**src/rtl/xrv_if_pfq_if.sv**
```systemverilog
// Fetch-side bus bundle for xrv_if_pfq.
//   Instruction memory bus: i_req/i_addr out, i_gnt/i_rvalid/i_rdata in.
//   Decode handshake: inst_valid/inst/inst_pc/inst_is_compressed out, inst_ready in.
// master = fetcher, slave = memory/decode side.
interface xrv_if_pfq_if;
  logic        i_req;
  logic [31:0] i_addr;
  logic        i_gnt;
  logic        i_rvalid;
  logic [31:0] i_rdata;
  logic        inst_valid;
  logic        inst_ready;
  logic [31:0] inst;
  logic [31:0] inst_pc;
  logic        inst_is_compressed;

  modport master (
    output i_req, i_addr,
    input  i_gnt, i_rvalid, i_rdata,
    output inst_valid, inst, inst_pc, inst_is_compressed,
    input  inst_ready
  );

  modport slave (
    input  i_req, i_addr,
    output i_gnt, i_rvalid, i_rdata,
    input  inst_valid, inst, inst_pc, inst_is_compressed,
    output inst_ready
  );
endinterface

```
**src/rtl/xrv_if_pfq.sv**
```systemverilog
// Instruction fetcher with halfword-granular prefetch queue for the xriscv core.
// Issues word fetches (up to MAX_OUTST in flight), buffers returned halfwords,
// realigns 16/32-bit instructions (including word-spanning ones) and presents
// raw instructions to decode on a valid/ready handshake.
// Ports:
//   clk       core clock
//   rstb      asynchronous active-low reset
//   jmp       redirect: flush queue, restart fetch at jmp_addr
//   jmp_addr  redirect target (bit0 ignored)
//   bus       xrv_if_pfq_if.master: fetch bus and decode handshake
module xrv_if_pfq #(
  parameter int unsigned QDEPTH    = 4,
  parameter int unsigned MAX_OUTST = 2,
  parameter logic [31:0] RESET_PC  = 32'h0
) (
  input  logic                clk,
  input  logic                rstb,
  input  logic                jmp,
  input  logic [31:0]         jmp_addr,
  xrv_if_pfq_if.master        bus
);
  localparam int unsigned HW = 2 * QDEPTH;
  localparam int unsigned PW = $clog2(HW);
  localparam int unsigned CW = $clog2(HW + 1);
  localparam int unsigned OW = $clog2(MAX_OUTST + 1);

  logic          r_started;
  logic [31:0]   r_fetch_addr;
  logic [31:0]   r_pc;
  logic [OW-1:0] r_outst;
  logic [OW-1:0] r_discard;
  logic          r_skip_hi;
  logic [15:0]   r_q [HW];
  logic [PW-1:0] r_rd;
  logic [PW-1:0] r_wr;
  logic [CW-1:0] r_cnt;

  logic [15:0]   w_h0;
  logic [15:0]   w_h1;
  logic          w_comp;
  logic          w_valid;
  logic          w_pop;
  logic [1:0]    w_pop_n;
  logic          w_ret;
  logic          w_fill;
  logic [1:0]    w_fill_n;
  logic [31:0]   w_credit;
  logic          w_req;
  logic          w_grant;
  logic [CW:0]   w_cnt_next;
  logic          w_unused_jmp_lsb;

  assign w_unused_jmp_lsb = jmp_addr[0];

  always_comb begin
    w_h0    = r_q[r_rd];
    w_h1    = r_q[r_rd + PW'(1)];
    w_comp  = (w_h0[1:0] != 2'b11);
    w_valid = (w_comp ? (r_cnt >= CW'(1)) : (r_cnt >= CW'(2))) & ~jmp;
    w_pop   = w_valid & bus.inst_ready;
    w_pop_n = w_comp ? 2'd1 : 2'd2;

    // Responses arriving with nothing tracked (e.g. straight after reset) are ignored.
    w_ret    = bus.i_rvalid & (r_outst != '0);
    w_fill   = w_ret & ~jmp & (r_discard == '0);
    w_fill_n = r_skip_hi ? 2'd1 : 2'd2;

    // Reserve queue space for every in-flight word plus the one about to be requested.
    w_credit = 32'(r_cnt) + 32'(r_outst) * 32'd2 + 32'd2;
    w_req    = r_started & ~jmp & (32'(r_outst) < MAX_OUTST) & (w_credit <= HW);
    w_grant  = w_req & bus.i_gnt;

    w_cnt_next = {1'b0, r_cnt};
    if (w_fill) w_cnt_next = w_cnt_next + (CW+1)'(w_fill_n);
    if (w_pop)  w_cnt_next = w_cnt_next - (CW+1)'(w_pop_n);
  end

  always_ff @(posedge clk or negedge rstb) begin
    if (!rstb) begin
      r_started    <= 1'b0;
      r_fetch_addr <= {RESET_PC[31:2], 2'b00};
      r_pc         <= {RESET_PC[31:1], 1'b0};
      r_outst      <= '0;
      r_discard    <= '0;
      r_skip_hi    <= 1'b0;
      r_rd         <= '0;
      r_wr         <= '0;
      r_cnt        <= '0;
      for (int unsigned k = 0; k < HW; k++) r_q[k] <= '0;
    end else begin
      r_started <= 1'b1;
      r_outst   <= r_outst + OW'(w_grant) - OW'(w_ret);
      if (jmp) begin
        r_fetch_addr <= {jmp_addr[31:2], 2'b00};
        r_pc         <= {jmp_addr[31:1], 1'b0};
        r_skip_hi    <= jmp_addr[1];
        r_rd         <= '0;
        r_wr         <= '0;
        r_cnt        <= '0;
        // A response landing in the redirect cycle is already dropped with the flush.
        r_discard    <= r_outst - OW'(w_ret);
      end else begin
        if (w_grant) r_fetch_addr <= r_fetch_addr + 32'd4;
        if (w_pop) begin
          r_pc <= r_pc + (w_comp ? 32'd2 : 32'd4);
          r_rd <= r_rd + PW'(w_pop_n);
        end
        if (w_fill) begin
          if (r_skip_hi) begin
            r_q[r_wr] <= bus.i_rdata[31:16];
          end else begin
            r_q[r_wr]          <= bus.i_rdata[15:0];
            r_q[r_wr + PW'(1)] <= bus.i_rdata[31:16];
          end
          r_wr      <= r_wr + PW'(w_fill_n);
          r_skip_hi <= 1'b0;
        end else if (w_ret && (r_discard != '0)) begin
          r_discard <= r_discard - OW'(1);
        end
        r_cnt <= w_cnt_next[CW-1:0];
      end
    end
  end

  a_no_overflow: assert property (@(posedge clk) disable iff (!rstb) (32'(w_cnt_next) <= HW));

  assign bus.i_req              = w_req;
  assign bus.i_addr             = r_fetch_addr;
  assign bus.inst_valid         = w_valid;
  assign bus.inst               = w_comp ? {16'h0, w_h0} : {w_h1, w_h0};
  assign bus.inst_pc            = r_pc;
  assign bus.inst_is_compressed = w_comp;
endmodule
```
**src/flat_wrapper.sv**
```systemverilog
// flat-port wrapper written by rule: the top's interface ports become plain ports
module xrv_if_pfq_flat 
#(
  parameter int unsigned QDEPTH    = 4,
  parameter int unsigned MAX_OUTST = 2,
  parameter logic [31:0] RESET_PC  = 32'h0
)
  (clk, rstb, jmp, jmp_addr, bus_i_req, bus_i_addr, bus_i_gnt, bus_i_rvalid, bus_i_rdata, bus_inst_valid, bus_inst, bus_inst_pc, bus_inst_is_compressed, bus_inst_ready);
  xrv_if_pfq_if bus_i ();
  input  logic clk;
  input  logic rstb;
  input  logic jmp;
  input  logic [31:0] jmp_addr;
  output wire logic [$bits(bus_i.i_req)-1:0] bus_i_req;
  output wire logic [$bits(bus_i.i_addr)-1:0] bus_i_addr;
  input wire logic [$bits(bus_i.i_gnt)-1:0] bus_i_gnt;
  input wire logic [$bits(bus_i.i_rvalid)-1:0] bus_i_rvalid;
  input wire logic [$bits(bus_i.i_rdata)-1:0] bus_i_rdata;
  output wire logic [$bits(bus_i.inst_valid)-1:0] bus_inst_valid;
  output wire logic [$bits(bus_i.inst)-1:0] bus_inst;
  output wire logic [$bits(bus_i.inst_pc)-1:0] bus_inst_pc;
  output wire logic [$bits(bus_i.inst_is_compressed)-1:0] bus_inst_is_compressed;
  input wire logic [$bits(bus_i.inst_ready)-1:0] bus_inst_ready;
  assign bus_i_req = bus_i.i_req;
  assign bus_i_addr = bus_i.i_addr;
  assign bus_i.i_gnt = bus_i_gnt;
  assign bus_i.i_rvalid = bus_i_rvalid;
  assign bus_i.i_rdata = bus_i_rdata;
  assign bus_inst_valid = bus_i.inst_valid;
  assign bus_inst = bus_i.inst;
  assign bus_inst_pc = bus_i.inst_pc;
  assign bus_inst_is_compressed = bus_i.inst_is_compressed;
  assign bus_i.inst_ready = bus_inst_ready;
  xrv_if_pfq #(.QDEPTH(QDEPTH), .MAX_OUTST(MAX_OUTST), .RESET_PC(RESET_PC)) u_core (.clk(clk), .rstb(rstb), .jmp(jmp), .jmp_addr(jmp_addr), .bus(bus_i));
endmodule
```
**config.mk**
```make
export PLATFORM = asap7
export DESIGN_NAME = xrv_if_pfq_flat
export DESIGN_NICKNAME = d
export VERILOG_FILES = /design/src/rtl/xrv_if_pfq_if.sv /design/src/rtl/xrv_if_pfq.sv /design/src/flat_wrapper.sv
export SDC_FILE = /design/constraint.sdc
export NUM_CORES = 1
export LEC_CHECK = 0
export BUFFER_PORTS_ARGS = -buffer_cell BUFx2_ASAP7_75t_R
export CAP_MARGIN = 20
export CORE_ASPECT_RATIO = 0.9
export CORE_UTILIZATION = 40
export CORNER = TC
export CTS_CLUSTER_SIZE = 10
export DETAILED_ROUTE_END_ITERATION = 10
export HOLD_SLACK_MARGIN = 3.0
export PLACE_DENSITY = 0.61
export SLEW_MARGIN = 20
export SYNTH_ARGS = -nofsm -noshare
export SYNTH_HDL_FRONTEND = slang
export SYNTH_SLANG_ARGS = --single-unit
```
**constraint.sdc**
```tcl
# times in ps, capacitances in fF
create_clock -name clk -period 990 [get_ports clk]
set_clock_uncertainty 10 [all_clocks]
set_input_delay 99 -clock clk [delete_from_list [all_inputs] [get_ports clk]]
set_output_delay 99 -clock clk [all_outputs]
set_load 5 [all_outputs]
```
**asap7_excerpts/config.mk**
```make
# Excerpt of asap7/config.mk
# A value set with ?= is a default, which the design's own settings replace.
export DONT_USE_CELLS          = *x1p*_ASAP7* *xp*_ASAP7*
export DONT_USE_CELLS          += SDF* ICG*
export IO_PLACER_H             ?= M4
export IO_PLACER_V             ?= M5
export PLACE_DENSITY ?= 0.60
export MIN_ROUTING_LAYER       ?= M2
export MIN_CLK_ROUTING_LAYER   ?= M4
export MAX_ROUTING_LAYER       ?= M7
```
**asap7_excerpts/tech.lef**
```lef
# Excerpt of asap7/lef/asap7_tech_1x_201209.lef
LAYER M2
  TYPE ROUTING ;
  DIRECTION HORIZONTAL ;
  WIDTH 0.018 ;
  PITCH 0.045 0.036 ;
END M2
LAYER M3
  TYPE ROUTING ;
  DIRECTION VERTICAL ;
  PITCH 0.036 ;
  WIDTH 0.018 ;
END M3
LAYER M4
  TYPE ROUTING ;
  DIRECTION HORIZONTAL ;
  PITCH 0.048 ;
  WIDTH 0.024 ;
END M4
LAYER M5
  TYPE ROUTING ;
  DIRECTION VERTICAL ;
  PITCH 0.048 ;
  WIDTH 0.024 ;
END M5
LAYER M6
  TYPE ROUTING ;
  DIRECTION HORIZONTAL ;
  PITCH 0.064 ;
  WIDTH 0.032 ;
END M6
LAYER M7
  TYPE ROUTING ;
  DIRECTION VERTICAL ;
  PITCH 0.064 ;
  WIDTH 0.032 ;
  TYPE ROUTING ;
  DIRECTION VERTICAL ;
END M7
# Excerpt of asap7/lef/asap7sc7p5t_28_R_1x_220121a.lef
SITE asap7sc7p5t
  CLASS CORE ;
  SIZE 0.054 BY 0.270 ;
END asap7sc7p5t
```
**asap7_excerpts/setRC.tcl**
```tcl
# Excerpt of asap7/setRC.tcl
# Resistance in kohm and capacitance in fF, per um of wire. Final timing uses extracted values instead.
set_layer_rc -layer M2 -resistance 4.62311E-02 -capacitance 1.84542E-01
set_layer_rc -layer M3 -resistance 3.63251E-02 -capacitance 1.53955E-01
set_layer_rc -layer M4 -resistance 2.03083E-02 -capacitance 1.89434E-01
set_layer_rc -layer M5 -resistance 1.93005E-02 -capacitance 1.71593E-01
set_layer_rc -layer M6 -resistance 1.18619E-02 -capacitance 1.76146E-01
set_layer_rc -layer M7 -resistance 1.25311E-02 -capacitance 1.47030E-01
set_wire_rc -signal -resistance 3.23151E-02 -capacitance 1.73323E-01
set_wire_rc -clock -resistance 5.13971E-02 -capacitance 1.44549E-01
```
**asap7_excerpts/cells.lib**
```liberty
/* Excerpt of the cell library that the flow read, with its values unchanged. It holds, for a
   selection of cell families, the type with the most instances after synthesis (run 1). It also
   covers part of the worst setup path after synthesis (run 1). Delay tables are given for some arcs
   of that path, cut to the rows and columns near its slews and loads. Of an arc's conditions, only
   those that set its delay on the path are kept. Units and nominal conditions, the same in each
   file, are given once. Other cells, attributes and tables are omitted. */
/* asap7/lib/NLDM/asap7sc7p5t_AO_RVT_TT_nldm_211120.lib.gz */
library (asap7sc7p5t_AO_RVT_TT_nldm_211120) {
  delay_model : table_lookup;
  capacitive_load_unit (1,ff);
  leakage_power_unit : "1pW";
  time_unit : "1ps";
  voltage_unit : "1V";
  nom_temperature : 25;
  nom_voltage : 0.7;
  operating_conditions (PVT_0P7V_25C) {
    process : 1;
    temperature : 25;
    voltage : 0.7;
  }
  lu_table_template (delay_template_7x7_x1) {
    variable_1 : input_net_transition;
    variable_2 : total_output_net_capacitance;
  }
  cell (AO21x1_ASAP7_75t_R) {
    area : 0.08748;
    leakage_power () {
      value : 121.333;
    }
    pin (Y) {
      direction : output;
      function : "(A1 * A2) + (B)";
    }
    pin (A1) {
      direction : input;
      capacitance : 0.556025;
      rise_capacitance : 0.556025;
      fall_capacitance : 0.547479;
    }
    pin (A2) {
      direction : input;
      capacitance : 0.57002;
      rise_capacitance : 0.57002;
      fall_capacitance : 0.56961;
    }
    pin (B) {
      direction : input;
      capacitance : 0.570737;
      rise_capacitance : 0.56451;
      fall_capacitance : 0.570737;
    }
  }
  cell (AO221x1_ASAP7_75t_R) {
    area : 0.1458;
    pin (Y) {
      direction : output;
      function : "(A1 * A2) + (B1 * B2) + (C)";
      timing () {
        related_pin : "C";
        timing_sense : positive_unate;
        timing_type : combinational;
        when : "(A1 * !A2 * B1 * !B2)";
        cell_fall (delay_template_7x7_x1) {
          index_1 ("10, 20, 40");
          index_2 ("0.72, 1.44, 2.88");
          values ( \
            "30.5744, 34.1732, 40.1273", \
            "33.0316, 36.6469, 42.5917", \
            "37.7708, 41.3825, 47.3508" \
          );
        }
      }
    }
    pin (A1) {
      direction : input;
      capacitance : 0.47191;
      rise_capacitance : 0.464921;
      fall_capacitance : 0.47191;
    }
    pin (A2) {
      direction : input;
      capacitance : 0.437606;
      rise_capacitance : 0.435392;
      fall_capacitance : 0.437606;
    }
    pin (B1) {
      direction : input;
      capacitance : 0.517836;
      rise_capacitance : 0.517645;
      fall_capacitance : 0.517836;
    }
    pin (B2) {
      direction : input;
      capacitance : 0.484954;
      rise_capacitance : 0.484954;
      fall_capacitance : 0.479405;
    }
    pin (C) {
      direction : input;
      capacitance : 0.481658;
      rise_capacitance : 0.475252;
      fall_capacitance : 0.481658;
    }
  }
}
/* asap7/lib/NLDM/asap7sc7p5t_INVBUF_RVT_TT_nldm_220122.lib.gz */
library (asap7sc7p5t_INVBUF_RVT_TT_nldm_211120) {
  cell (BUFx2_ASAP7_75t_R) {
    area : 0.0729;
    leakage_power () {
      value : 136.426;
    }
    pin (Y) {
      direction : output;
      function : "A";
    }
    pin (A) {
      direction : input;
      capacitance : 0.534279;
      rise_capacitance : 0.534279;
      fall_capacitance : 0.53423;
    }
  }
  cell (INVx1_ASAP7_75t_R) {
    area : 0.04374;
    leakage_power () {
      value : 51.1588;
    }
    pin (Y) {
      direction : output;
      function : "!A";
    }
    pin (A) {
      direction : input;
      capacitance : 0.619928;
      rise_capacitance : 0.619928;
      fall_capacitance : 0.619647;
    }
  }
}
/* asap7/lib/NLDM/asap7sc7p5t_OA_RVT_TT_nldm_211120.lib.gz */
library (asap7sc7p5t_OA_RVT_TT_nldm_211120) {
  lu_table_template (delay_template_7x7_x1) {
    variable_1 : input_net_transition;
    variable_2 : total_output_net_capacitance;
  }
  cell (OA211x2_ASAP7_75t_R) {
    area : 0.11664;
    pin (Y) {
      direction : output;
      function : "(A1 * B * C) + (A2 * B * C)";
      timing () {
        related_pin : "A2";
        timing_sense : positive_unate;
        timing_type : combinational;
        cell_fall (delay_template_7x7_x1) {
          index_1 ("10, 20, 40");
          index_2 ("1.44, 2.88");
          values ( \
            "32.887, 36.8456", \
            "35.7935, 39.7477", \
            "42.454, 46.3592" \
          );
        }
      }
    }
    pin (A1) {
      direction : input;
      capacitance : 0.488092;
      rise_capacitance : 0.483123;
      fall_capacitance : 0.488092;
    }
    pin (A2) {
      direction : input;
      capacitance : 0.516908;
      rise_capacitance : 0.516651;
      fall_capacitance : 0.516908;
    }
    pin (B) {
      direction : input;
      capacitance : 0.393812;
      rise_capacitance : 0.393812;
      fall_capacitance : 0.387549;
    }
    pin (C) {
      direction : input;
      capacitance : 0.404454;
      rise_capacitance : 0.404454;
      fall_capacitance : 0.395856;
    }
  }
}
/* asap7/lib/NLDM/asap7sc7p5t_SEQ_RVT_TT_nldm_220123.lib */
library (asap7sc7p5t_SEQ_RVT_TT_nldm_220123) {
  lu_table_template (delay_template_7x7) {
    variable_1 : input_net_transition;
    variable_2 : total_output_net_capacitance;
  }
  cell (DFFASRHQNx1_ASAP7_75t_R) {
    area : 0.37908;
    leakage_power () {
      value : 288.555;
    }
    pin (QN) {
      direction : output;
      function : "IQN";
      timing () {
        related_pin : "CLK";
        timing_sense : non_unate;
        timing_type : rising_edge;
        cell_fall (delay_template_7x7) {
          index_1 ("5, 10");
          index_2 ("1.44, 2.88, 5.76");
          values ( \
            "58.133, 67.2161, 80.6453", \
            "59.8579, 68.9454, 82.3745" \
          );
        }
      }
    }
    pin (CLK) {
      direction : input;
      capacitance : 0.462899;
      rise_capacitance : 0.462899;
      fall_capacitance : 0.461096;
    }
    pin (D) {
      direction : input;
      capacitance : 0.561679;
      rise_capacitance : 0.561679;
      fall_capacitance : 0.558755;
    }
    pin (RESETN) {
      direction : input;
      capacitance : 0.73979;
      rise_capacitance : 0.73979;
      fall_capacitance : 0.737324;
    }
    pin (SETN) {
      direction : input;
      capacitance : 1.07945;
      rise_capacitance : 1.07724;
      fall_capacitance : 1.07945;
    }
    ff (IQN,IQNN) {
      clear : "!SETN";
      clocked_on : "CLK";
      next_state : "!D";
      preset : "!RESETN";
    }
  }
}
/* asap7/lib/NLDM/asap7sc7p5t_SIMPLE_RVT_TT_nldm_211120.lib.gz */
library (asap7sc7p5t_SIMPLE_RVT_TT_nldm_211120) {
  lu_table_template (delay_template_7x7_x1) {
    variable_1 : input_net_transition;
    variable_2 : total_output_net_capacitance;
  }
  cell (OR2x2_ASAP7_75t_R) {
    area : 0.08748;
    pin (Y) {
      direction : output;
      function : "(A) + (B)";
      timing () {
        related_pin : "A";
        timing_sense : positive_unate;
        timing_type : combinational;
        cell_fall (delay_template_7x7_x1) {
          index_1 ("10, 20, 40, 80");
          index_2 ("1.44, 2.88, 5.76");
          values ( \
            "24.6665, 28.09, 33.7801", \
            "27.2694, 30.695, 36.3814", \
            "31.9169, 35.3714, 41.1203", \
            "38.7276, 42.3863, 48.3044" \
          );
        }
      }
      timing () {
        related_pin : "B";
        timing_sense : positive_unate;
        timing_type : combinational;
        cell_fall (delay_template_7x7_x1) {
          index_1 ("10, 20, 40, 80");
          index_2 ("1.44, 2.88");
          values ( \
            "24.0987, 27.5225", \
            "27.3217, 30.7461", \
            "33.2661, 36.7419", \
            "41.655, 45.286" \
          );
        }
      }
    }
    pin (A) {
      direction : input;
      capacitance : 0.506717;
      rise_capacitance : 0.495458;
      fall_capacitance : 0.506717;
    }
    pin (B) {
      direction : input;
      capacitance : 0.520764;
      rise_capacitance : 0.520764;
      fall_capacitance : 0.519559;
    }
  }
  cell (OR5x1_ASAP7_75t_R) {
    area : 0.11664;
    pin (Y) {
      direction : output;
      function : "(A) + (B) + (C) + (D) + (E)";
      timing () {
        related_pin : "E";
        timing_sense : positive_unate;
        timing_type : combinational;
        cell_fall (delay_template_7x7_x1) {
          index_1 ("10, 20, 40");
          index_2 ("1.44, 2.88, 5.76");
          values ( \
            "51.051, 58.3369, 70.1981", \
            "52.9409, 60.2208, 72.0801", \
            "56.1852, 63.4548, 75.3126" \
          );
        }
      }
    }
    pin (A) {
      direction : input;
      capacitance : 0.516661;
      rise_capacitance : 0.516661;
      fall_capacitance : 0.515297;
    }
    pin (B) {
      direction : input;
      capacitance : 0.469667;
      rise_capacitance : 0.458156;
      fall_capacitance : 0.469667;
    }
    pin (C) {
      direction : input;
      capacitance : 0.468006;
      rise_capacitance : 0.456165;
      fall_capacitance : 0.468006;
    }
    pin (D) {
      direction : input;
      capacitance : 0.468636;
      rise_capacitance : 0.457041;
      fall_capacitance : 0.468636;
    }
    pin (E) {
      direction : input;
      capacitance : 0.505944;
      rise_capacitance : 0.493509;
      fall_capacitance : 0.505944;
    }
  }
}
```
Word level (Yosys, flattened, before mapping)
Cells that the tools add are included.
{"block": "word_totals", "register_bits": 208, "inputBits": 70, "elab_cells": 104}
{"block": "classes", "reduce_logical": 12, "add_sub_neg": 14, "n_eq_ne": 2, "order_cmp": 10, "muxes": 35, "bitwise_logic": 14}
{"cell": "$bwmux W128", "count": 3}
{"cell": "$mux W32", "count": 5}
{"cell": "$mux W128", "count": 1}
{"cell": "$bmux W16 S3", "count": 2}
{"cell": "$demux W16 S3", "count": 2}
{"cell": "$mux W16", "count": 6}
{"cell": "$add A32 B2 Y32 const B", "count": 1}
{"cell": "$add A32 B3 Y32 const B", "count": 1}
{"cell": "$add A32 B32 Y32", "count": 1}
{"cell": "$le A32 B4 Y1 const B", "count": 1}
{"cell": "$ge A4 B4 Y1 const B", "count": 4}
{"cell": "$not A3 Y4", "count": 4}
{"cell": "$mux W3", "count": 5}
{"cell": "$mux W4", "count": 3}
{"cell": "$reduce_bool A2 Y1", "count": 6}
{"cell": "$mux W2", "count": 5}
{"cell": "$and A1 B1 Y1", "count": 9}
{"cell": "$lt A4 B1 Y1 const B", "count": 2}
{"cell": "$add A3 B1 Y3 const B", "count": 2}
{"cell": "$add A3 B2 Y3", "count": 2}
{"cell": "$add A4 B3 Y5", "count": 1}
{"cell": "$add A4 B2 Y4", "count": 1}
{"cell": "$ge A4 B1 Y1 const B", "count": 1}
{"cell": "$ge A4 B2 Y1 const B", "count": 1}
{"cell": "other kinds (11)", "count": 18}

Longest topological paths before layout
Gate-level depths: netlist (run 1).
{"block": "depth", "ltp_word": 10, "depth_mapped": 11}

Least setup slack after synthesis (run 1)
Ideal clock, no wire load.
{"block": "synth_timing", "path_type": "register -> register", "startpoint": "reg u_core.r_fetch_addr[5] (netlist: u_core.bus.i_addr[5])", "endpoint": "reg u_core.r_fetch_addr[31] (netlist: u_core.bus.i_addr[31])", "slack_ps": 522.9, "synth_period_minus_slack_ps": 467.1, "stages_incl_launch_ff": 10, "t_arrival_ps": 448.4, "path_cell_list": "DFFASRHQNx1 -> OR5x1 -> OR5x1 -> OR2x2 -> OR5x1 -> OR2x2 -> OR3x1 -> OR3x1 -> OA211x2 -> AO221x1"}
{"block": "synth_between", "elab_chain_cells": 3}
{"item": "from (decl)", "line": "xrv_if_pfq.sv:28", "rtl": "logic [31:0] r_fetch_addr;"}
{"item": "from (signal assigned)", "line": "xrv_if_pfq.sv:81", "rtl": "r_fetch_addr <= {RESET_PC[31:2], 2'b00};"}
{"item": "from (signal assigned)", "line": "xrv_if_pfq.sv:94", "rtl": "r_fetch_addr <= {jmp_addr[31:2], 2'b00};"}
{"item": "from (signal assigned)", "line": "xrv_if_pfq.sv:103", "rtl": "if (w_grant) r_fetch_addr <= r_fetch_addr + 32'd4;"}
{"item": "$add A32 B3 Y32", "line": "xrv_if_pfq.sv:103"}
{"item": "$mux W32", "line": "xrv_if_pfq.sv:103"}
{"item": "$mux W32", "line": "xrv_if_pfq.sv:93", "rtl": "if (jmp) begin"}
No other way between the ends. The select of a mux whose other input is x is not followed.
A chain may end at the register's enable or synchronous reset.

Worst setup path in the final report (run 1)
{"block": "layout_timing", "startpoint": "reg u_core.r_rd[0]", "endpoint": "out bus_inst[16]"}
{"block": "layout_between", "elab_chain_cells": 6, "word_cells_on_any_way": 11, "classes_between": "add/sub (1); eq/ne (1); mux (7); bitwise (2)"}
{"item": "from (decl)", "line": "xrv_if_pfq.sv:34", "rtl": "logic [PW-1:0] r_rd;"}
{"item": "from (signal assigned)", "line": "xrv_if_pfq.sv:106", "rtl": "r_rd <= r_rd + PW'(w_pop_n);"}
{"item": "$add A3 B1 Y3 or $not A3 Y4 (tied branches)", "line": "xrv_if_pfq.sv:57, xrv_if_pfq.sv:56"}
{"item": "$not A3 Y4 (not written as such) or $bmux W16 S3 (tied branches)", "line": "xrv_if_pfq.sv:57, xrv_if_pfq.sv:56"}
{"item": "$bmux W16 S3 or $mux W16 (tied branches)", "line": "xrv_if_pfq.sv:57, xrv_if_pfq.sv:56"}
{"item": "$mux W16, on equally long branches", "line": "xrv_if_pfq.sv:57, xrv_if_pfq.sv:56"}
{"item": "$mux W16 (not written as such) or $ne A2 B2 Y1 (tied branches)", "line": "xrv_if_pfq.sv:57, xrv_if_pfq.sv:58"}
{"item": "$mux W32 (*)", "line": "xrv_if_pfq.sv:130", "rtl": "assign bus.inst = w_comp ? {16'h0, w_h0} : {w_h1, w_h0};"}
{"item": "to (decl)", "line": "flat_wrapper.sv:20", "rtl": "output wire logic [$bits(bus_i.inst)-1:0] bus_inst;"}
Mark *: on every way between the ends. The rest lies on a longest branch, timed or not. The select of a mux whose other input is x is not followed.

The excerpt's cells in the synthesized netlist (run 1)
{"cell": "AO21x1", "count": 362, "area_um2": 31.668}
{"cell": "DFFASRHQNx1", "count": 205, "area_um2": 77.711}
{"cell": "BUFx2", "count": 184, "area_um2": 13.414}
{"cell": "INVx1", "count": 150, "area_um2": 6.561}
{"cell": "AO221x1", "count": 78, "area_um2": 11.372}
{"cell": "OA211x2", "count": 51, "area_um2": 5.949}
{"cell": "OR2x2", "count": 18, "area_um2": 1.575}
{"cell": "OR5x1", "count": 9, "area_um2": 1.050}
{"cell": "types not in the excerpt (27)", "count": 716, "area_um2": 74.620}
{"cell": "total", "count": 1773, "area_um2": 223.920}

Worst setup path after synthesis (run 1), arc by arc
Ideal clock, no wire load.
{"block": "synth_launch", "path_type": "register -> register", "launch_clock_arrival_ps": 0.0}
{"cell": "DFFASRHQNx1", "pins": "CLK -> QN", "edge_in_out": "rise -> fall", "in_slew_ps": 0.0, "output_load_fF": 2.10, "cell_delay_ps": 60.6, "out_arrival_ps": 60.6}
{"cell": "OR5x1", "pins": "D -> Y", "edge_in_out": "fall -> fall", "in_slew_ps": 32.5, "output_load_fF": 3.79, "cell_delay_ps": 65.6, "out_arrival_ps": 126.2}
{"cell": "OR5x1", "pins": "C -> Y", "edge_in_out": "fall -> fall", "in_slew_ps": 37.5, "output_load_fF": 2.18, "cell_delay_ps": 57.8, "out_arrival_ps": 184.0}
{"cell": "OR2x2", "pins": "A -> Y", "edge_in_out": "fall -> fall", "in_slew_ps": 26.8, "output_load_fF": 2.68, "cell_delay_ps": 31.8, "out_arrival_ps": 215.8}
{"cell": "OR5x1", "pins": "E -> Y", "edge_in_out": "fall -> fall", "in_slew_ps": 15.5, "output_load_fF": 2.72, "cell_delay_ps": 58.6, "out_arrival_ps": 274.4}
{"cell": "OR2x2", "pins": "B -> Y", "edge_in_out": "fall -> fall", "in_slew_ps": 30.5, "output_load_fF": 2.18, "cell_delay_ps": 32.2, "out_arrival_ps": 306.6}
{"cell": "OR3x1", "pins": "C -> Y", "edge_in_out": "fall -> fall", "in_slew_ps": 14.2, "output_load_fF": 2.33, "cell_delay_ps": 37.2, "out_arrival_ps": 343.8}
{"cell": "OR3x1", "pins": "C -> Y", "edge_in_out": "fall -> fall", "in_slew_ps": 22.7, "output_load_fF": 2.52, "cell_delay_ps": 39.7, "out_arrival_ps": 383.5}
{"cell": "OA211x2", "pins": "A2 -> Y", "edge_in_out": "fall -> fall", "in_slew_ps": 24.1, "output_load_fF": 0.48, "cell_delay_ps": 34.5, "out_arrival_ps": 418.1}
{"cell": "AO221x1", "pins": "C -> Y", "edge_in_out": "fall -> fall", "in_slew_ps": 12.3, "output_load_fF": 0.56, "cell_delay_ps": 30.3, "out_arrival_ps": 448.4}
{"block": "synth_path_end", "t_arrival_ps": 448.4, "t_required_ps": 971.3, "slack_ps": 522.9}

==> impl_metrics.env, run 1 <==
export IMPL_status="finished clean"
export IMPL_hold_viol_final=0
export IMPL_path_clk_slew_ps=12
export IMPL_drive_gt1_share_pct=22.1
export IMPL_yosysSeqAreaShare_pct=34.7
export IMPL_slew_headroom_pct=22.3
export IMPL_cts_tree="built"
export IMPL_rr_worst_depth=6
export IMPL_grt_pass1_wl_um=9630
export IMPL_die_y_um=24.4
export IMPL_grt_ovfl_total=0
export IMPL_setup_viol=0
export IMPL_h_tree_depth=1
export IMPL_viasPerCell=8.77
export IMPL_gp_congestion=0.586
export IMPL_wl_per_cell_um=3.04
export IMPL_post_cts_setup_buffers=0
export IMPL_start_util_pct=40.6
export IMPL_grt_max_degree=93
export IMPL_synth_warning_count=1
export IMPL_cts_root_buf="BUFx8"
export IMPL_critPathKind="reg2out"
export IMPL_ios=169
export IMPL_dieWidth_um=26.9
export IMPL_grt_pass1_vias=16100
export IMPL_cp_start_kind="register"
export IMPL_synth_avg_cell_area_um2=0.126
export IMPL_fin_nets=2088
export IMPL_rsz0062_at_grt="false"
export IMPL_clockBufferDepth=3
export IMPL_hold_class="in2async"
export IMPL_dp_hpwl_um=4260
export IMPL_power_density_nw_per_um2=4200
export IMPL_arrival_ps=614
export IMPL_crit_fanout=54
export IMPL_leakagePower_nw=188
export IMPL_mostFrequentLayoutCell="AO21x1"
export IMPL_synth_cells=1773
export IMPL_clk_latency_ps=96
export IMPL_ir_drop_mv=1.47
export IMPL_clock_sinks=205
export IMPL_drt_pass1_iter_count=5
export IMPL_ctsResizeCount=0
export IMPL_drt_total_wl_um=6620
export IMPL_io_buffer_count=164
export IMPL_worstMarginPinSlew_ps=248
export IMPL_synthesis_area_um2=224
export IMPL_ant_nets=0
export IMPL_layout_common_cells="AO21x1, TIEHIx1, DFFASRHQNx1"
export IMPL_dp_cells=2152
export IMPL_n_antenna_cell=0
export IMPL_max_clock_freq_mhz=1380
export IMPL_hold_buffers=0
export IMPL_track_usage_pct=11.7
export IMPL_drtIter0Drc=612
export IMPL_num_rows=82
export IMPL_routed_via_count=19100
export IMPL_cap_violations=0
export IMPL_die_area_um2=659
export IMPL_fin_crit_ps=723
export IMPL_power_total_mw=1.04
export IMPL_period_share_pct=73.1
export IMPL_area_growth_syn_to_layout_pct=10.6
export IMPL_synth_distinct_cells=35
export IMPL_fin_cells=2182
export IMPL_setup_tns_final_ps=0
export IMPL_fillers=2844
export IMPL_numCtsBuffers=24
export IMPL_synth_seq_cells=205
export IMPL_required_ps=881
export IMPL_cp_end_kind="primary output"
export IMPL_maxSlewViolCount=0
export IMPL_core_area_um2=551
export IMPL_drc=0
==> final timing paths <==
path                                      from                      to  slack [ps]
worst max-delay path            u_core.r_rd[0]            bus_inst[16]         267
worst min-delay path                      rstb         u_core.r_q[104]          12
worst max register to register  u_core.r_wr[2]          u_core.r_q[63]         376
worst min register to register  u_core.r_q[20]          u_core.r_q[20]          52
max in group asynchronous                 rstb          u_core.r_q[15]         782
min in group clk                  jmp_addr[21]  u_core.bus.inst_pc[21]          16
==> worst max-delay path, cell delays in order (launching register included) <==
cell         delay (ps)
DFFASRHQNx1          53
BUFx3                71
INVx2                86
AND2x2               47
AO21x1               24
AOI211x1             32
AND2x2               71
INVx1                56
AOI211x1             32
BUFx2                37
==> flip-flops by register name (all words and copies together) (netlist names), 2 cells and up <==
| register | count |
|---|---|
| u_core.r_q | 128 |
| u_core.r_rd | 3 |
| u_core.r_discard | 2 |
| u_core.r_cnt | 4 |
| u_core.bus.inst_pc | 31 |
| u_core.r_wr | 3 |
| u_core.r_outst | 2 |
| u_core.bus.i_addr | 30 |
==> cell type report <==
class	count	area [um2]	area share, %
clock buffers	25	7.58	3.06
clock inverters	1	0.0875	0.0353
inverters	150	6.62	2.67
multi-input cells	1232	126	50.9
flip-flops and latches	205	77.7	31.4
well taps	164	4.78	1.93
tie cells	209	9.14	3.69
repair buffers	196	15.6	6.30
==> synth_stat cells <==
master | instances | share of area [%]
OAI21x1 | 4 | 0.21
NOR2x1 | 76 | 3.0
AND5x1 | 3 | 0.16
AO222x2 | 2 | 0.16
BUFx2 | 184 | 6.0
TIEHIx1 | 1 | 0.020
TIELOx1 | 1 | 0.020
OR2x2 | 18 | 0.70
AOI211x1 | 5 | 0.39
AO22x1 | 71 | 4.2
OR5x1 | 9 | 0.47
OAI22x1 | 10 | 0.65
AND3x1 | 113 | 4.4
AND2x2 | 70 | 2.7
INVx1 | 150 | 2.9
AOI21x1 | 57 | 3.0
AO32x1 | 36 | 1.9
AO31x2 | 1 | 0.10
AO221x1 | 78 | 5.1
OR3x1 | 51 | 2.0
OR4x1 | 11 | 0.50
NOR3x1 | 2 | 0.14
AOI221x1 | 1 | 0.091
NAND2x1 | 85 | 3.3
OA21x2 | 40 | 1.8
AO21x1 | 362 | 14
OA222x2 | 17 | 1.3
OA211x2 | 51 | 2.7
XNOR2x2 | 18 | 1.3
DFFASRHQNx1 | 205 | 35
AND4x1 | 34 | 1.5
AOI22x1 | 2 | 0.13
MAJx2 | 1 | 0.059
OA22x2 | 3 | 0.20
NAND3x1 | 1 | 0.072
==> routing by layer <==
layer	up-vias	GRT usage (%)	wire length, um
M1	6726	-	-
M3	1534	22.0	2990
M6	0	0	0
M7	-	0	0
M4	197	4.71	972
M5	2	2.41	230
M2	10700	28.1	2430
==> cell families (layout without fill, tap and decap cells) <==
group | Yosys count | after routing | synth area share [%]
AO/OA/AOI/OAI | 740 | 740 | 36.0
XOR/XNOR | 18 | 18 | 1.29
adder cells (fa/ha/maj) | 1 | 1 | 0.0586
buffers and inverters | 334 | 372 | 8.92
flip-flops | 205 | 205 | 34.7
other | 2 | 209 | 0.0391
AND/OR/NAND/NOR | 473 | 473 | 19.0
==> power by group <==
group	total [mW]	switching [mW]	leakage, nW	internal (mW)
Clock	0.264	0.102	12.1	0.162
Sequential	0.290	0.0395	35.9	0.250
Combinational	0.486	0.265	140	0.221
==> through the flow <==
step / setup slack (ps) / area (um2) / hold WS (ps) / utilization (%)
floorplan: 523 / 233 / 48.3 / -
global placement: 315 / 239 / 50.9 / 43.3
detailed placement: 315 / 239 / 51.8 / 43.3
CTS: 270 / 247 / 11.7 / 44.7
global route: 243 / 248 / 8.51 / 44.9
finish: 267 / 248 / 12.4 / 44.9
No activity file was read; power rests on OpenSTA's default activity.
==> run 2: changes to the inputs <==
==> constraint.sdc (replaced) <==
# times in ps, capacitances in fF
create_clock -name clk -period 710 [get_ports clk]
set_clock_uncertainty 10 [all_clocks]
set_input_delay 71 -clock clk [delete_from_list [all_inputs] [get_ports clk]]
set_output_delay 71 -clock clk [all_outputs]
set_load 5 [all_outputs]
==> impl_metrics.env, run 2 (synthesis results as in run 1) <==
export IMPL_ant_nets=0
export IMPL_place_ws_ps=121
export IMPL_cts_root_buf="BUFx8"
export IMPL_grt_max_degree=139
export IMPL_fin_nets=2111
export IMPL_dp_hpwl_um=4300
export IMPL_viasPerCell=8.74
export IMPL_ir_drop_mv=1.98
export IMPL_hold_depth=3
export IMPL_drt_pass1_iter_count=4
export IMPL_fillers=2889
export IMPL_period_share_pct=90.1
export IMPL_max_clock_freq_mhz=1560
export IMPL_drtIter0Drc=649
export IMPL_maxSlewViolCount=0
export IMPL_numCtsBuffers=24
export IMPL_die_y_um=24.4
export IMPL_largest_register_ffs=128
export IMPL_core_area_um2=551
export IMPL_leakagePower_nw=190
export IMPL_start_util_pct=40.6
export IMPL_num_rows=82
export IMPL_hold_viol_final=0
export IMPL_wl_m3_um=3080
export IMPL_setup_viol=0
export IMPL_wl_m2_um=2550
export IMPL_path_clk_slew_ps=12
export IMPL_slew_headroom_pct=26.0
export IMPL_dieWidth_um=26.9
export IMPL_drive_gt1_share_pct=23.0
export IMPL_cp_start_kind="register"
export IMPL_drc=0
export IMPL_rsz0062_at_grt="false"
export IMPL_grt_ovfl_total=0
export IMPL_critPathKind="reg2out"
export IMPL_cts_tree="built"
export IMPL_clockBufferDepth=3
export IMPL_rr_worst_depth=9
export IMPL_layout_common_cells="AO21x1, TIEHIx1, DFFASRHQNx1"
export IMPL_fin_crit_ps=640
export IMPL_cap_violations=0
export IMPL_power_density_nw_per_um2=5830
export IMPL_grt_pass1_vias=16200
export IMPL_routed_via_count=19300
export IMPL_required_ps=629
export IMPL_drt_total_wl_um=6740
export IMPL_cp_end_kind="primary output"
export IMPL_arrival_ps=559
export IMPL_mostFrequentLayoutCell="AO21x1"
export IMPL_routed_wl_m4_um=884
export IMPL_worst_r2r_setup_slack_ps=119
export IMPL_n_antenna_cell=0
export IMPL_hold_class="in2reg"
export IMPL_clk_latency_ps=94
export IMPL_die_area_um2=659
export IMPL_h_tree_depth=1
export IMPL_area_growth_syn_to_layout_pct=11.3
export IMPL_io_buffer_count=164
export IMPL_grt_pass1_wl_um=9790
export IMPL_status="finished clean"
export IMPL_worstMarginPinSlew_ps=237
export IMPL_track_usage_pct=11.9
export IMPL_wl_per_cell_um=3.06
export IMPL_setup_tns_final_ps=0
export IMPL_largest_register="u_core.r_q"
export IMPL_ios=169
export IMPL_clock_sinks=205
export IMPL_crit_fanout=60
export IMPL_gp_congestion=0.576
export IMPL_setup_slack_ps=70.5
export IMPL_ctsResizeCount=0
## run 2: changes by cell type in the layout (fill, tap and decap cells not counted)
cell / previous run / this run
BUFx3: 28 / 29
BUFx6f: 2 / 4
BUFx2: 163 / 183
BUFx24: 2 / 1
BUFx10: 0 / 1
## run 2: power by group
group / leakage, nW / internal (mW) / switching [mW] / total [mW]
clock network: 12.1 / 0.225 / 0.144 / 0.370
registers: 35.9 / 0.349 / 0.0573 / 0.407
logic: 142 / 0.309 / 0.369 / 0.678
total: 190 / 0.883 / 0.571 / 1.45
## run 2: cell type report
type                            count  area [um2]  share of cell area (%)
Inverter                          150        6.62                    2.66
Timing Repair Buffer              219        17.2                    6.91
Sequential cell                   205        77.7                    31.2
Multi-Input combinational cell   1232         126                    50.6
Clock inverter                      1      0.0875                  0.0351
Tap cell                          164        4.78                    1.92
Tie cell                          209        9.14                    3.67
Clock buffer                       25        7.58                    3.04
## run 2: critical path, stage by stage (launching register included)
cell,delay [ps]
DFFASRHQNx1,71
BUFx6f,36
AND2x2,51
AO21x1,28
AO21x1,25
AOI211x1,28
AND2x2,62
INVx1,53
AOI211x1,28
BUFx2,36
## run 2: what timing repair did
item / in CTS / in global routing
setup buffers: 0 / 0
endpoints found under the hold margin: 81 / 0
hold buffers: 20 / 0
## run 2: final timing paths
kind                                   startpoint                      to
worst min register to register     u_core.r_q[20]          u_core.r_q[20]
worst max register to register  u_core.r_outst[0]          u_core.r_q[15]
max in group asynchronous                    rstb          u_core.r_q[35]
min in group asynchronous                    rstb         u_core.r_q[106]
worst min-delay path                 jmp_addr[19]  u_core.bus.inst_pc[19]
worst max-delay path               u_core.r_rd[1]            bus_inst[16]
## run 2: routing by layer
metal	GRT usage, %	share of wire, %
M7	0	0
M6	0	0
M5	2.30	3.3
M4	3.73	13
M3	22.7	46
M2	29.4	38
## run 2: stage by stage
| step | hold slack [ps] | power (mW) | utilization [%] | instance area, um2 | std cells |
|---|---|---|---|---|---|
| 4_1_cts | 3.21 | 1.45 | 45.2 | 249 | 2204 |
| 3_3_place_gp | 51.9 | 1.08 | 43.5 | 240 | 2158 |
| 3_5_place_dp | 52.7 | 1.08 | 43.5 | 240 | 2158 |
| 5_1_grt | 3.12 | 1.50 | 45.2 | 249 | 2205 |
| 6_report | 6.45 | 1.45 | 45.2 | 249 | 2205 |
| 2_1_floorplan | 39.8 | 0.942 | - | 233 | 1980 |
==> run 3: changes to the inputs <==
==> constraint.sdc (replaced) <==
# times in ps, capacitances in fF
create_clock -name clk -period 710 [get_ports clk]
set_clock_uncertainty 10 [all_clocks]
set_input_delay 71 -clock clk [delete_from_list [all_inputs] [get_ports clk]]
set_output_delay 71 -clock clk [all_outputs]
set_load 10 [all_outputs]
==> impl_metrics.env, run 3 (synthesis results as in run 1) <==
export IMPL_gp_congestion=0.587
export IMPL_mostFrequentLayoutCell="AO21x1"
export IMPL_ir_drop_mv=2.79
export IMPL_layout_common_cells="AO21x1, TIEHIx1, DFFASRHQNx1"
export IMPL_drt_total_wl_um=6740
export IMPL_track_usage_pct=11.9
export IMPL_viasPerCell=8.73
export IMPL_period_share_pct=85.4
export IMPL_path_clk_slew_ps=11
export IMPL_maxSlewViolCount=0
export IMPL_dieWidth_um=26.9
export IMPL_worstMarginPinSlew_ps=269
export IMPL_rr_worst_depth=8
export IMPL_worst_r2r_setup_slack_ps=170
export IMPL_fin_crit_ps=606
export IMPL_max_clock_freq_mhz=1650
export IMPL_final_util_pct=45.1
export IMPL_drtIter0Drc=569
export IMPL_setup_tns_final_ps=0
export IMPL_clock_sinks=205
export IMPL_required_ps=629
export IMPL_fin_nets=2107
export IMPL_n_antenna_cell=0
export IMPL_drc=0
export IMPL_slew_headroom_pct=16.0
export IMPL_die_area_um2=659
export IMPL_largest_register="u_core.r_q"
export IMPL_drive_gt1_share_pct=22.8
export IMPL_cp_start_kind="register"
export IMPL_routed_via_count=19200
export IMPL_hold_viol_final=0
export IMPL_num_rows=82
export IMPL_r2r_end="u_core.r_q[15]"
export IMPL_grt_max_degree=134
export IMPL_clockBufferDepth=3
export IMPL_wl_per_cell_um=3.06
export IMPL_place_ws_ps=171
export IMPL_timing_hold_ws_ps=5.13
export IMPL_arrival_ps=525
export IMPL_dp_hpwl_um=4370
export IMPL_ant_nets=0
export IMPL_ios=169
export IMPL_numCtsBuffers=24
export IMPL_cp_end_kind="primary output"
export IMPL_core_area_um2=551
export IMPL_cts_tree="built"
export IMPL_h_tree_depth=1
export IMPL_cts_root_buf="BUFx8"
export IMPL_critPathKind="reg2out"
export IMPL_hold_buffers=17
export IMPL_setup_slack_ps=104
export IMPL_io_buffer_count=164
export IMPL_cap_violations=0
export IMPL_grt_ovfl_total=0
export IMPL_ctsResizeCount=0
export IMPL_setup_viol=0
export IMPL_rsz0062_at_grt="false"
export IMPL_grt_pass1_wl_um=9760
export IMPL_clk_latency_ps=94
export IMPL_hold_class="in2async"
export IMPL_crit_fanout=20
export IMPL_r2r_start="u_core.r_outst[0]"
export IMPL_leakagePower_nw=188
export IMPL_area_growth_syn_to_layout_pct=11.0
export IMPL_drt_pass1_iter_count=4
export IMPL_grt_pass1_vias=16100
export IMPL_power_density_nw_per_um2=6280
export IMPL_start_util_pct=40.6
export IMPL_largest_register_ffs=128
export IMPL_fillers=2830
export IMPL_die_y_um=24.4
export IMPL_post_cts_setup_buffers=0
export IMPL_status="finished clean"
[run 3: per-stage QoR]
stage	instances	area [um2]	total power, mW
6_report	2201	248	1.56
5_1_grt	2201	248	1.60
4_1_cts	2200	248	1.56
3_5_place_dp	2157	239	1.19
3_3_place_gp	2157	239	1.18
2_1_floorplan	1980	233	1.05
[run 3: critical path, stage by stage (launching register included)]
cell	delay, ps
DFFASRHQNx1	73
BUFx3	44
AND2x2	32
AO21x1	28
AO21x1	25
AOI211x1	28
AND2x2	64
INVx1	53
AOI211x1	30
BUFx2	46
[run 3: cell type report]
| type | count | area (um2) | area share [%] |
|---|---|---|---|
| clock buffers | 25 | 7.58 | 3.05 |
| clock inverters | 1 | 0.0875 | 0.0352 |
| inverters | 150 | 6.62 | 2.66 |
| multi-input cells | 1232 | 126 | 50.8 |
| flip-flops and latches | 205 | 77.7 | 31.3 |
| well taps | 164 | 4.78 | 1.92 |
| tie cells | 209 | 9.14 | 3.68 |
| repair buffers | 215 | 16.4 | 6.59 |
[run 3: metal layers]
metal | GRT usage (%) | part of all wire [%] | wire length [um] | vias up
M2 | 28.5 | 36 | 2450 | 10600
M4 | 4.58 | 15 | 986 | 196
M3 | 22.5 | 45 | 3050 | 1625
M7 | 0 | 0 | 0 | -
M1 | - | - | - | 6764
M6 | 0 | 0.015 | 1 | 0
M5 | 2.61 | 3.7 | 251 | 2
[run 3: worst max path at each step]
stage	end	slack, ps	cells past startpoint	startpoint
after floorplan	u_core.r_cnt[3]	191	10	u_core.r_rd[1]
after global placement	u_core.r_q[15]	182	8	u_core.r_outst[0]
after detailed placement	u_core.r_q[15]	171	8	u_core.r_outst[0]
after CTS	bus_inst[16]	98	9	u_core.r_rd[1]
after global routing	bus_inst[16]	80	9	u_core.r_rd[1]
final	bus_inst[16]	104	9	u_core.r_rd[1]
[run 3: report_power, final]
group | switching (mW) | total [mW] | internal (mW)
clock network | 0.146 | 0.371 | 0.225
registers | 0.0584 | 0.408 | 0.349
logic | 0.472 | 0.781 | 0.309
total | 0.676 | 1.56 | 0.884
